--- config.mk ---
export PLATFORM = asap7
export DESIGN_NAME = mem_wb_stage
export DESIGN_NICKNAME = d
export VERILOG_FILES = /design/src/rtl/cpu_pkg.sv /design/src/rtl/mem_wb_stage_load_align.sv /design/src/rtl/mem_wb_stage.sv
export SDC_FILE = /design/constraint.sdc
export NUM_CORES = 1
export LEC_CHECK = 0
export BUFFER_PORTS_ARGS = -buffer_cell BUFx2_ASAP7_75t_R
export CORE_ASPECT_RATIO = 0.7
export CORE_MARGIN = 3
export CORE_UTILIZATION = 53
export CORNER = TC
export DETAILED_ROUTE_END_ITERATION = 8
export PLACE_DENSITY = 0.93
export SYNTH_ARGS = -nofsm -noshare
export SYNTH_HDL_FRONTEND = slang
export SYNTH_SLANG_ARGS = --single-unit
--- constraint.sdc ---
# times in ps, capacitances in fF
create_clock -name Clock -period 430 [get_ports Clock]
set_clock_uncertainty 20 [all_clocks]
set_input_delay 21.5 -clock Clock [delete_from_list [all_inputs] [get_ports Clock]]
set_output_delay 21.5 -clock Clock [all_outputs]
set_load 2 [all_outputs]
--- src/rtl/cpu_pkg.sv ---
// cpu_pkg: shared constants, load-size codes and MEM/WB state encoding.
package cpu_pkg;

  localparam int DATA_W = 32;
  localparam int REG_AW = 5;

  localparam logic [1:0] LS_BYTE = 2'b00;
  localparam logic [1:0] LS_HALF = 2'b01;
  localparam logic [1:0] LS_WORD = 2'b10;

  typedef enum logic [1:0] {
    S_IDLE  = 2'b00,
    S_WAIT  = 2'b01,
    S_DRAIN = 2'b10
  } state_t;

endpackage

--- src/rtl/mem_wb_stage_load_align.sv ---
// load_align: picks the addressed byte/half/word out of a read word and
// zero- or sign-extends it to the full datapath width. Purely combinational.
module load_align
  import cpu_pkg::*;
(
  input  logic [DATA_W-1:0] rdata,
  input  logic [1:0]        addr_lo,
  input  logic [1:0]        size,
  input  logic              is_unsigned,
  output logic [DATA_W-1:0] data
);

  logic [7:0]  lane [4];
  logic [7:0]  byte_sel;
  logic [15:0] half_sel;

  genvar gi;
  generate
    for (gi = 0; gi < 4; gi++) begin : g_lane
      assign lane[gi] = rdata[8*gi +: 8];
    end
  endgenerate

  assign byte_sel = lane[addr_lo];
  // addr_lo[0] is irrelevant for halfword loads
  assign half_sel = addr_lo[1] ? rdata[31:16] : rdata[15:0];

  // select the lane and extend according to size and signedness
  always_comb begin
    data = rdata;
    case (size)
      LS_BYTE: data = is_unsigned ? {24'h0, byte_sel} : {{24{byte_sel[7]}}, byte_sel};
      LS_HALF: data = is_unsigned ? {16'h0, half_sel} : {{16{half_sel[15]}}, half_sel};
      default: data = rdata;
    endcase
  end

endmodule

--- src/rtl/mem_wb_stage.sv ---
// mem_wb_stage: MEM/WB pipeline stage. Waits for the variable-latency data
// read, aligns load data, picks memory vs ALU result and emits one registered
// write-back beat. Optional load watchdog enabled by MEM_WB_TIMEOUT_EN.
module mem_wb_stage #(
  parameter int DATA_W      = cpu_pkg::DATA_W,
  parameter int REG_AW      = cpu_pkg::REG_AW,
  parameter int TIMEOUT_CYC = 255
) (
  input  logic              Clock,
  input  logic              Reset,
  input  logic              in_valid,
  input  logic              in_flush,
  input  logic              in_mem_to_reg,
  input  logic              in_reg_write,
  input  logic [REG_AW-1:0] in_rd,
  input  logic [DATA_W-1:0] in_alu_result,
  input  logic [1:0]        in_addr_lo,
  input  logic [1:0]        in_load_size,
  input  logic              in_load_unsigned,
  input  logic              dmem_rvalid,
  input  logic [DATA_W-1:0] dmem_rdata,
  output logic              stall_out,
  output logic              wb_valid,
  output logic              wb_we,
  output logic [REG_AW-1:0] wb_rd,
  output logic [DATA_W-1:0] wb_data,
  output logic              err
);
  import cpu_pkg::*;

  state_t state_reg, state_next;

  logic [REG_AW-1:0] rd_reg;
  logic              reg_write_reg;
  logic [1:0]        addr_lo_reg;
  logic [1:0]        load_size_reg;
  logic              load_unsigned_reg;

  logic              accept;
  logic              timeout_hit;

  logic [1:0]        al_addr_lo;
  logic [1:0]        al_size;
  logic              al_unsigned;
  logic [DATA_W-1:0] al_data;

  logic              beat_next;
  logic              we_next;
  logic              err_set;
  logic [REG_AW-1:0] rd_next;
  logic [DATA_W-1:0] data_next;

  assign accept = (state_reg == S_IDLE) && in_valid && !in_flush;

  // In IDLE the aligner sees the live MEM fields (same-cycle load); while
  // waiting it sees the fields captured at accept time.
  assign al_addr_lo  = (state_reg == S_IDLE) ? in_addr_lo       : addr_lo_reg;
  assign al_size     = (state_reg == S_IDLE) ? in_load_size     : load_size_reg;
  assign al_unsigned = (state_reg == S_IDLE) ? in_load_unsigned : load_unsigned_reg;

  load_align u_load_align (
    .rdata       (dmem_rdata),
    .addr_lo     (al_addr_lo),
    .size        (al_size),
    .is_unsigned (al_unsigned),
    .data        (al_data)
  );

`ifdef MEM_WB_TIMEOUT_EN
  localparam logic [7:0] TIMEOUT_LIM = 8'(TIMEOUT_CYC);
  logic [7:0] cnt_reg;
  logic       err_reg;

  // watchdog counter: restarts on entering WAIT/DRAIN, counts while there
  always_ff @(posedge Clock or negedge Reset) begin
    if (!Reset) begin
      cnt_reg <= '0;
    end else if (state_next != state_reg && state_next != S_IDLE) begin
      cnt_reg <= '0;
    end else if (state_reg != S_IDLE) begin
      cnt_reg <= cnt_reg + 8'd1;
    end
  end

  // sticky timeout flag
  always_ff @(posedge Clock or negedge Reset) begin
    if (!Reset) begin
      err_reg <= 1'b0;
    end else if (err_set) begin
      err_reg <= 1'b1;
    end
  end

  assign timeout_hit = (cnt_reg == TIMEOUT_LIM);
  assign err         = err_reg;
`else
  logic [7:0] unused_timeout_cyc;
  assign unused_timeout_cyc = 8'(TIMEOUT_CYC);
  assign timeout_hit        = 1'b0;
  assign err                = 1'b0;
`endif

  // state register
  always_ff @(posedge Clock or negedge Reset) begin
    if (!Reset) begin
      state_reg <= S_IDLE;
    end else begin
      state_reg <= state_next;
    end
  end

  // next-state logic; read data has priority over flush and timeout in WAIT
  always_comb begin
    state_next = state_reg;
    case (state_reg)
      S_IDLE:  if (accept && in_mem_to_reg && !dmem_rvalid) state_next = S_WAIT;
      S_WAIT: begin
        if (dmem_rvalid)      state_next = S_IDLE;
        else if (in_flush)    state_next = S_DRAIN;
        else if (timeout_hit) state_next = S_IDLE;
      end
      S_DRAIN: if (dmem_rvalid || timeout_hit) state_next = S_IDLE;
      default: state_next = S_IDLE;
    endcase
  end

  // beat decode: whether a write-back completes this cycle and with what
  always_comb begin
    beat_next = 1'b0;
    we_next   = 1'b0;
    err_set   = 1'b0;
    rd_next   = rd_reg;
    data_next = al_data;
    case (state_reg)
      S_IDLE: begin
        if (accept && (!in_mem_to_reg || dmem_rvalid)) begin
          beat_next = 1'b1;
          rd_next   = in_rd;
          we_next   = in_reg_write && (in_rd != '0);
          if (!in_mem_to_reg) data_next = in_alu_result;
        end
      end
      S_WAIT: begin
        if (dmem_rvalid && !in_flush) begin
          beat_next = 1'b1;
          we_next   = reg_write_reg && (rd_reg != '0);
        end else if (!dmem_rvalid && !in_flush && timeout_hit) begin
          beat_next = 1'b1;
          data_next = '0;
          err_set   = 1'b1;
        end
      end
      default: ;
    endcase
  end

  // capture control of an accepted instruction for the WAIT path
  always_ff @(posedge Clock or negedge Reset) begin
    if (!Reset) begin
      rd_reg            <= '0;
      reg_write_reg     <= 1'b0;
      addr_lo_reg       <= '0;
      load_size_reg     <= '0;
      load_unsigned_reg <= 1'b0;
    end else if (accept) begin
      rd_reg            <= in_rd;
      reg_write_reg     <= in_reg_write;
      addr_lo_reg       <= in_addr_lo;
      load_size_reg     <= in_load_size;
      load_unsigned_reg <= in_load_unsigned;
    end
  end

  // registered write-back beat and stall; rd/data hold between beats
  always_ff @(posedge Clock or negedge Reset) begin
    if (!Reset) begin
      stall_out <= 1'b0;
      wb_valid  <= 1'b0;
      wb_we     <= 1'b0;
      wb_rd     <= '0;
      wb_data   <= '0;
    end else begin
      stall_out <= (state_next != S_IDLE);
      wb_valid  <= beat_next;
      wb_we     <= beat_next && we_next;
      if (beat_next) begin
        wb_rd   <= rd_next;
        wb_data <= data_next;
      end
    end
  end

endmodule
# Yosys cells after proc, flatten, opt, wreduce, memory -nomap -nowiden
# Cells that the tools add are included.
# totals
n_memories,0
romBits,0
output_inout_bits,41
mem_bits_rw,0
latchBits,0
register_bits,53
# op_classes
order_cmp,1
eq_ne,3
shifts,0
mul,0
bitwise_logic,1
reduce_logical,18
mux,26
n_addsub,0
div_mod_pow,0
# ops
cell,n
32-bit two-way mux,5
32-bit case mux with 2 select lines,1
8-bit binary-select mux with 2-bit select,1
16-bit two-way mux,1
8-bit two-way mux,2
2-bit two-way mux,6
5-bit two-way mux,2
5-bit nonzero test,2
1-bit logical AND,9
2-bit case mux with 3 select lines,1
1-bit two-way mux,5
2-bit by 1-bit equality test with 1-bit output (second input constant),2
2-bit zero test,2
1-bit case mux with 2 select lines,2
3-bit >= comparator (second input constant),1
1-bit zero test,3
2-bit inverter with 3-bit output,1
2-bit equality test (second input constant),1
2-bit nonzero test,1
1-bit logical OR,1

# Longest topological paths before layout
# Gate-level depths: netlist (run 1).
# depth
ltp_word,11
depth_mapped,9
ltp_nobuf,6

# Hierarchy
# A second synthesis (run 1) with hierarchy kept.
# hier_totals
hier_cells,435
hier_area_um2,55.214
# by_module_without_submodules
mod,n_inst,seq_area_each_um2,cells_each,area_each_um2
mem_wb_stage,1,20.091,327,44.279
load_align,1,0.000,108,10.935

# Least setup slack after synthesis (run 1)
# OpenSTA, ideal clock, no wires.
# synth_timing
path_type,register to register
from,register state_reg[1]
to,register wb_data[22]
arrival_ps,274.9
setup_ps,18.8
stages_incl_launch_ff,10
synth_period_minus_slack_ps,313.7
t_required_ps,391.2
slack_ps,116.3
cell_sequence,DFFASRHQNx1 -> BUFx6f -> AND3x2 -> BUFx6f -> OR3x2 -> NAND2x2 -> OA21x2 -> OA21x2 -> BUFx6f -> OA21x2
# synth_via
elab_chain_cells,11
elab_cells_between_ends,23
# synth_lines
item,line_no,rtl
from (decl),mem_wb_stage.sv:31,"state_t state_reg, state_next;"
from (signal assigned),mem_wb_stage.sv:108,state_reg <= state_next;
2-bit zero test,n/a,
2-bit two-way mux,mem_wb_stage.sv:57,assign al_addr_lo = (state_reg == S_IDLE) ? in_addr_lo : addr_lo_reg;
2-bit inverter with 3-bit output (implied by the code),mem_wb_stage_load_align.sv:24,assign byte_sel = lane[addr_lo];
8-bit binary-select mux with 2-bit select,mem_wb_stage_load_align.sv:24,
8-bit two-way mux (implied by the code) (2 in a row),mem_wb_stage_load_align.sv:24,
32-bit two-way mux,mem_wb_stage_load_align.sv:32,"LS_BYTE: data = is_unsigned ? {24'h0, byte_sel} : {{24{byte_sel[7]}}, byte_sel};"
32-bit case mux with 2 select lines,mem_wb_stage_load_align.sv:31,case (size)
32-bit two-way mux,mem_wb_stage.sv:140,if (!in_mem_to_reg) data_next = in_alu_result;
32-bit two-way mux,mem_wb_stage.sv:136,if (accept && (!in_mem_to_reg || dmem_rvalid)) begin
32-bit two-way mux,n/a,
to (signal assigned),mem_wb_stage.sv:188,wb_data <= data_next;
to (decl),mem_wb_stage.sv:26,"output logic [DATA_W-1:0] wb_data,"
# Parallel ways exist; a longest one is shown, timed or not. The select of a mux whose other input is x is not followed.
# A chain may end at the register's enable or synchronous reset.

# Worst setup path after layout (run 1)
# layout_timing
from,register state_reg[0]
to,register wb_data[31]
# Same word-level chain as after synthesis.

==> results.yml, run 1 <==
outcome:
  outcome: "finished, violations left"
  failed_checks: "hold timing"
critical_path:
  crit_arrival_ps: 439
  crit_type: "reg2reg"
  critPathMaxFanout: 33
  worstSetupStartpointType: "flop"
  cp_data_required_time_ps: 454
  cp-end-kind: "flop"
grt:
  grt_util_all_layers: 0.07985
  grt-ovfl-total: 0
  grt_pass1_wl_mm: 2.472
  grt_pass1_vias: 4441
  grt_max_degree: 54
detailed_routing:
  wl_m3_um: 789
  viasPerCell: 7.178
  wl_m4_um: 307
  ant_nets: 0
  num_vias: 5240
  drc_errors: 0
  wl_per_cell_um: 2.448
  drt_iter0_drc: 132
  wl_mm: 1.787
  drtPass1Iterations: 4
  m2_length_um: 516
timing:
  hold_slack_ps: -7.336
  max-slew-margin-rel: 0.2237
  worstMarginPinSlew_ps: 248.4
  post-route-min-period_ps: 414.5
  finalHoldViolations: 7
  fin_tns_setup_ps: 0
  setup_viol: 0
  clock.fmax_mhz: 2412
  rsz0062_at_grt: "false"
  fin_ws_ps: 15.46
  final.period_utilization: 0.9641
  final-max-slew-violation-count: 0
layout:
  fin_nets: 755
  layout-drive-gt1-share: 0.5460
  largest_reg_flops: 32
  final_area_um2: 71.79
  n_antenna_cell: 0
  fin_util: 0.8334
  synthToLayoutAreaGrowth_pct: 47.25
  final_cell_mix: "BUFx2, AO21x1, INVx1"
  final_common_cell: "BUFx2"
floorplanning:
  fp.dieH_um: 14.02
  rows: 28
  die_w_um: 17.46
  core_area_um2: 86.14
  dieArea_um2: 244.9
  num_io_pins: 122
  initial_core_util: 0.5660
cts:
  cts_buffers: 5
  insertion_delay_ps: 60
  h-tree-depth: 2
  clkSinkCount: 53
  cts_buffer_depth: 2
  cts-root-buf: "BUFx4"
  cts_tree: "built"
  clk_pin_slew_ps: 29
pwr:
  total_power_uw: 476.8
  power_density_nw_per_um2: 6642
  leakagePower_nw: 51.14
  ir_drop_uv: 2136
hold_path:
  hold_class: "in2async"
placed_design:
  port_buffers: 120
  dp_hpwl_mm: 1.214
  dp_worst_setup_slack_ps: 47.45
  gp_congestion: 0.6378
  dpl-instance-area_um2: 59.63
synthesis:
  synthCells: 358
  synth_seq_area_share: 0.4121
  synth_area_leaders: "DFFASRHQNx1, AO21x1, OA21x2"
  yosysTopAreaCellShare: 0.4121
  synthesis.area_um2: 48.76
  synth_seq_cells: 53
  synth-async-reset-ratio: 1.000
  ys.flop_type: "DFFASRHQNx1"
  synth_cell_types: 37
  synth_top_cell_by_area: "DFFASRHQNx1"
  yosys_warnings: 1
  synth_area_per_cell_um2: 0.1362
run:
  drv_cap: 0
-- cells in the mapped netlist, types with 2 or more instances --
cell type	count
AND2x2	9
AND3x1	7
AO21x1	58
AO221x1	11
AO32x1	5
AOI211x1	5
AOI21x1	3
BUFx2	12
BUFx3	2
BUFx4f	2
BUFx6f	5
DFFASRHQNx1	53
INVx1	55
NAND2x1	9
NAND2x2	3
NAND3x1	2
NOR2x1	20
OA211x2	6
OA21x2	37
OA22x2	16
OAI21x1	9
OAI22x1	5
OR2x2	3
OR3x1	6
OR3x2	3
-- critical path, stage by stage, from the launching register on --
cell and delay [ps]:
DFFASRHQNx1 101, INVx1 37, OR4x1 71, OR2x6 53, NAND2x2 43, AO21x1 28
OA21x2 23, BUFx2 18
-- power by group --
group          total, mW  switching [mW]  leakage, nW  internal [mW]
clock             0.0771          0.0451        0.981         0.0320
sequential         0.173          0.0171         9.04          0.156
combinational      0.226           0.106         41.1          0.121
total              0.477           0.168         51.1          0.309
-- stage by stage --
step | cells | hold slack (ps)
6_report | 730 | -7.336
5_1_grt | 730 | -0.2176
4_1_cts | 692 | -19.56
3_5_place_dp | 567 | 28.56
3_3_place_gp | 567 | 27.95
2_1_floorplan | 410 | -19.66
-- cell type report --
cell class | instances | area [um^2]
Clock buffer | 6 | 0.7144
Timing Repair Buffer | 278 | 20.35
Fill cell | 336 | 14.35
Clock inverter | 1 | 0.07290
Tie cell | 54 | 2.362
Inverter | 55 | 2.406
Tap cell | 56 | 1.633
Sequential cell | 53 | 20.09
Multi-Input combinational cell | 227 | 24.16
-- worst paths after layout --
| kind | startpoint | end | slack (ps) | cells after the start |
|---|---|---|---|---|
| worst min register to register | load_unsigned_reg | load_unsigned_reg | 53 | 2 |
| worst min-delay path | Reset | wb_rd[3] | -7 | 2 |
| worst max-delay path | state_reg[0] | wb_data[31] | 15 | 7 |
| worst max register to register | state_reg[0] | wb_data[31] | 15 | 7 |
| min in group Clock | dmem_rdata[2] | wb_data[2] | -2 | 5 |
| max in group asynchronous | Reset | wb_data[30] | 338 | 2 |
-- routing by layer --
layer | GRT usage | vias to the layer above | part of all wire
M1 | - | 1829 | -
M2 | 0.1584 | 2639 | 0.29
M3 | 0.1414 | 628 | 0.44
M4 | 0.04368 | 138 | 0.17
M5 | 0.05154 | 6 | 0.096
M6 | 0 | 0 | 0.00056
M7 | 0 | - | 0
-- cells by family after synthesis --
| kind of cell | share of synthesized area |
|---|---|
| AO/OA/AOI/OAI | 0.3589 |
| flip-flops | 0.4121 |
| other | 0.001794 |
| AND/OR/NAND/NOR | 0.1367 |
| buffers and inverters | 0.09061 |
-- timing repair --
action / in CTS / in global routing
hold buffers: 118 / 38
setup endpoints to repair: 0 / 0
gates resized for setup: 0 / 0
setup buffers: 0 / 0
endpoints found under the hold margin: 105 / 47
(Power assumes the default switching activity.)
==> run 2, diff against run 1 <==
- CELL_PAD_IN_SITES_DETAIL_PLACEMENT: not set -> 0
- CELL_PAD_IN_SITES_GLOBAL_PLACEMENT: not set -> 1
- CORE_UTILIZATION: 53 -> 41
==> run 2 against run 1 <==
The run still ends with hold timing unresolved. Final cell count up 3.0%. Non-clock buffer count grew 13. Wire length fell by 9.3%. Critical path type unchanged. Flip-flop and latch count unchanged. First-iteration DRC count grew 31%. Global-route usage shrank 1.4 points. Register-to-register slack better by 5 ps. Largest cell class unchanged.
==> results.yml, run 2 (synthesis results as in run 1) <==
outcome:
  outcome: "finished, violations left"
  failed_checks: "hold timing"
critical_path:
  worstSetupStartpointType: "flop"
  cp_data_required_time_ps: 455
  reg2reg_depth: 7
  crit_type: "reg2reg"
  critPathMaxFanout: 33
  crit_arrival_ps: 435
  cp-end-kind: "flop"
layout:
  final_cell_mix: "BUFx2, AO21x1, INVx1"
  synthToLayoutAreaGrowth_pct: 49.79
  layout-drive-gt1-share: 0.5552
  n_antenna_cell: 0
  fin_nets: 768
  largest_reg_flops: 32
  fillCellCount: 565
  multiInputGateArea_um2: 24.16
  register_area_um2: 20.09
  final_common_cell: "BUFx2"
timing:
  rsz0062_at_grt: "false"
  hold_slack_ps: -9.448
  worstMarginPinSlew_ps: 251.5
  finalHoldViolations: 6
  post-route-min-period_ps: 409.6
  fin_tns_setup_ps: 0
  final-max-slew-violation-count: 0
  max-slew-margin-rel: 0.2141
  clock.fmax_mhz: 2442
  final.period_utilization: 0.9525
  setup_viol: 0
detailed_routing:
  m2_length_um: 548
  wl_m3_um: 665
  wl_per_cell_um: 2.156
  drc_errors: 0
  num_vias: 4826
  viasPerCell: 6.418
  wl_mm: 1.621
  ant_nets: 0
  drtPass1Iterations: 4
  drt_iter0_drc: 173
  wl_m4_um: 263
cts:
  cts_resized: 0
  clk_pin_slew_ps: 30
  cts_tree: "built"
  holdBufCountCts: 118
  cts-root-buf: "BUFx4"
  h-tree-depth: 2
  insertion_delay_ps: 60
  cts_buffers: 5
  cts_buffer_depth: 2
  clkSinkCount: 53
  cts_setup_buffers: 0
pwr:
  ir_drop_uv: 1927
  leakagePower_nw: 52.06
  power_density_nw_per_um2: 6510
hold_path:
  hold_class: "in2async"
grt:
  use_m4: 0.03805
  grt_util_all_layers: 0.06566
  grt_use_m2: 0.1381
  grtUsagem3: 0.1092
  grt_pass1_vias: 4372
  grt-ovfl-total: 0
  grt_pass1_wl_mm: 2.388
  busiest_layer: "M2"
  grt_max_degree: 54
floorplanning:
  die_w_um: 19.03
  dieArea_um2: 287.8
  rows: 32
  fp.dieH_um: 15.12
  initial_core_util: 0.4354
  core_area_um2: 112.0
  num_io_pins: 122
placed_design:
  dp_hpwl_mm: 1.236
  gp_congestion: 0.6034
  port_buffers: 120
run:
  drv_cap: 0
==> run 2: changes by cell type in the layout (fill, tap and decap cells not counted), sizes merged <==
cell,previous run,this run
BUF,284,297
INV,56,57
==> run 2: worst max-delay path, cell delays in order, from the launching register on <==
cell,delay [ps]
DFFASRHQNx1,100
INVx1,37
OR4x1,70
OR2x6,54
NAND2x2,43
AO21x1,26
OA21x2,21
BUFx2,18
==> run 2: cell type report <==
class,count,share of cell area
Clock buffer,6,0.009383
Clock inverter,2,0.002196
Inverter,55,0.03294
Multi-Input combinational cell,227,0.3308
Sequential cell,53,0.2751
Tap cell,64,0.02555
Tie cell,54,0.03234
Timing Repair Buffer,291,0.2917
==> run 2: metrics by stage <==
step	utilization	power, mW	setup WS, ps	instances	cell area, um^2
after CTS	0.6190	0.4642	26.15	701	69.31
final	0.6522	0.4754	20.42	752	73.03
after global placement	0.5346	0.3523	56.38	575	59.87
after global routing	0.6522	0.4951	8.131	752	73.03
after detailed placement	0.5346	0.3542	46.48	575	59.87
after floorplan	-	0.2970	116.3	410	51.03
==> run 2: power by group <==
group          internal [mW]  total [mW]  leakage (nW)  switching, mW
Clock                 0.0311      0.0792          1.01         0.0481
Sequential             0.156       0.173          9.04         0.0170
Combinational          0.123       0.223          42.0          0.101
Total                  0.310       0.475          52.1          0.166
==> run 2: worst paths after layout <==
path,startpoint,end,slack [ps]
hold / removal,Reset,wb_rd[0],-9
max in group asynchronous,Reset,wb_data[21],338
setup reg to reg,state_reg[0],wb_data[29],20
setup / recovery,state_reg[0],wb_data[29],20
hold reg to reg,load_unsigned_reg,load_unsigned_reg,52
min in group Clock,dmem_rdata[31],wb_data[31],-0.3
==> run 2: metal layers <==
| metal | part of all wire | vias to the layer above |
|---|---|---|
| M5 | 0.088 | 2 |
| M2 | 0.34 | 2513 |
| M6 | 0 | 0 |
| M1 | - | 1856 |
| M3 | 0.41 | 373 |
| M4 | 0.16 | 82 |
| M7 | 0 | - |
==> run 3, diff against run 2 <==
- CORE_ASPECT_RATIO: 0.7 -> not set
==> run 3 against run 2 <==
The run still ends with hold timing unresolved. Hold slack gained 7.9 ps. Critical path depth unchanged. Global-route usage decreased by 0.054 points. Register-to-register slack is essentially flat. Total power up 1.2%. Core utilization decreased by 0.38 points. Sequential power about the same. Final cell count rose by 2.9%. Non-clock buffer count up 8.
==> results.yml, run 3 (synthesis results as in run 1) <==
outcome:
  outcome: "finished, violations left"
  failed_checks: "hold timing"
cts:
  clkSinkCount: 53
  cts_resized: 0
  cts_setup_buffers: 0
  h-tree-depth: 2
  cts-root-buf: "BUFx4"
  cts_buffers: 5
  holdBufCountCts: 122
  clk_pin_slew_ps: 33
  insertion_delay_ps: 61
  cts_tree: "built"
  cts_buffer_depth: 2
layout:
  register_area_um2: 20.09
  final_common_cell: "BUFx2"
  largest_reg_flops: 32
  final_area_um2: 74.11
  synthToLayoutAreaGrowth_pct: 52.00
  multiInputGateArea_um2: 24.16
  layout-drive-gt1-share: 0.5603
  final_cell_mix: "BUFx2, AO21x1, INVx1"
  n_antenna_cell: 0
  fin_nets: 776
  fin_util: 0.6484
  fillCellCount: 559
critical_path:
  crit_arrival_ps: 434
  rr_startpoint: "state_reg[0]"
  rrSetupSlack_ps: 21
  cp-startpoint: "state_reg[0]"
  cpMaxStageDelayCell: "DFFASRHQNx1"
  cp-end-kind: "flop"
  critPathMaxFanout: 33
  reg2reg_depth: 7
  cp_cell_sequence: "INVx1 > OR4x1 > OR2x6 > NAND2x2 > AO21x1 > OA21x2 > BUFx2"
  cp_data_required_time_ps: 455
  worstSetupStartpointType: "flop"
  crit_end: "wb_data[26]"
  crit_type: "reg2reg"
  cp.depth: 7
  path_delay_family: "simple AND/OR/NAND/NOR gates"
  critical_path_buf_inv_count: 2
  cpPeakStageDelay_ps: 100
  reg2reg_to: "wb_data[26]"
detailed_routing:
  wl_mm: 1.669
  num_vias: 4975
  m2_length_um: 527
  wl_m3_um: 737
  ant_nets: 0
  drc_errors: 0
  drtPass1Iterations: 4
  wl_m4_um: 253
  drt_iter0_drc: 139
  wl_per_cell_um: 2.156
  viasPerCell: 6.428
timing:
  hold_slack_ps: -1.498
  final-max-slew-violation-count: 0
  max-slew-margin-rel: 0.5497
  fin_tns_setup_ps: 0
  worstMarginPinSlew_ps: 144.1
  fin_ws_ps: 21.21
  final.period_utilization: 0.9507
  rsz0062_at_grt: "false"
  setup_viol: 0
  post-route-min-period_ps: 408.8
  finalHoldViolations: 2
  clock.fmax_mhz: 2446
floorplanning:
  initial_core_util: 0.4266
  die_w_um: 16.90
  fp.dieH_um: 16.90
  core_area_um2: 114.3
  rows: 39
  dieArea_um2: 285.7
  num_io_pins: 122
pwr:
  combPwrFrac: 0.467
  p_int_uw: 311.8
  leakagePower_nw: 52.79
  power_switching_uw: 169.0
  power.share.switching: 0.3514
  ir_drop_uv: 3275
  power_density_nw_per_um2: 6489
  p_clk_frac: 0.175
  seq_power_share: 0.358
grt:
  grt_use_m2: 0.1286
  grtUsagem3: 0.1190
  busiest_layer: "M2"
  grt_pass1_vias: 4388
  grt_max_degree: 34
  grt_pass1_wl_mm: 2.363
  grt-ovfl-total: 0
  grt_util_all_layers: 0.06513
  use_m4: 0.03930
hold_path:
  hold_class: "in2reg"
  hold_depth: 5
placed_design:
  port_buffers: 120
  dp_worst_setup_slack_ps: 50.46
  dp_hpwl_mm: 1.222
  gp_congestion: 0.5659
  dpl-instance-area_um2: 60.45
run:
  drv_cap: 0
-- run 3: worst reg2reg max path, stage by stage, from the launching register on --
cell and delay (ps):
DFFASRHQNx1 100, INVx1 38, OR4x1 68, OR2x6 55
NAND2x2 44, AO21x1 30, OA21x2 21, BUFx2 18
-- run 3: final cells by class --
class                           instances  area share
Clock buffer                            6    0.009247
Clock inverter                          2    0.002951
Inverter                               55     0.03246
Multi-Input combinational cell        227      0.3260
Sequential cell                        53      0.2711
Tap cell                               78     0.03069
Tie cell                               54     0.03187
Timing Repair Buffer                  299      0.2957
-- run 3: layer usage --
| layer | up-vias | share of wire |
|---|---|---|
| M7 | - | 0 |
| M6 | 0 | 0 |
| M5 | 0 | 0.090 |
| M4 | 93 | 0.15 |
| M3 | 388 | 0.44 |
| M2 | 2622 | 0.32 |
| M1 | 1872 | - |
-- run 3: worst min-delay path by stage --
| stage | startpoint | endpoint | slack (ps) |
|---|---|---|---|
| 3_5_place_dp | in_reg_write | reg_write_reg | 29 |
| 6_report | dmem_rdata[3] | wb_data[3] | -1 |
| 5_1_grt | dmem_rdata[8] | wb_data[8] | 0.7 |
| 4_1_cts | in_alu_result[14] | wb_data[14] | -22 |
| 3_3_place_gp | in_addr_lo[0] | addr_lo_reg[0] | 28 |
| 2_1_floorplan | Reset | addr_lo_reg[0] | -20 |
-- run 3: metrics by stage --
step	total power, mW	hold WS, ps	cells
6_report	0.4809	-1.498	774
5_1_grt	0.4989	0.6568	774
4_1_cts	0.4677	-22.34	721
3_5_place_dp	0.3542	28.55	591
3_3_place_gp	0.3516	28.12	591
2_1_floorplan	0.2970	-19.66	410
-- run 3: power by group through the flow --
stage / Combinational, mW / Sequential [mW] / Clock (mW)
floorplan: 0.124 / 0.173 / 0
global placement: 0.176 / 0.176 / 0
detailed placement: 0.178 / 0.176 / 0
CTS: 0.212 / 0.172 / 0.0839
global route: 0.237 / 0.174 / 0.0884
finish: 0.225 / 0.172 / 0.0840
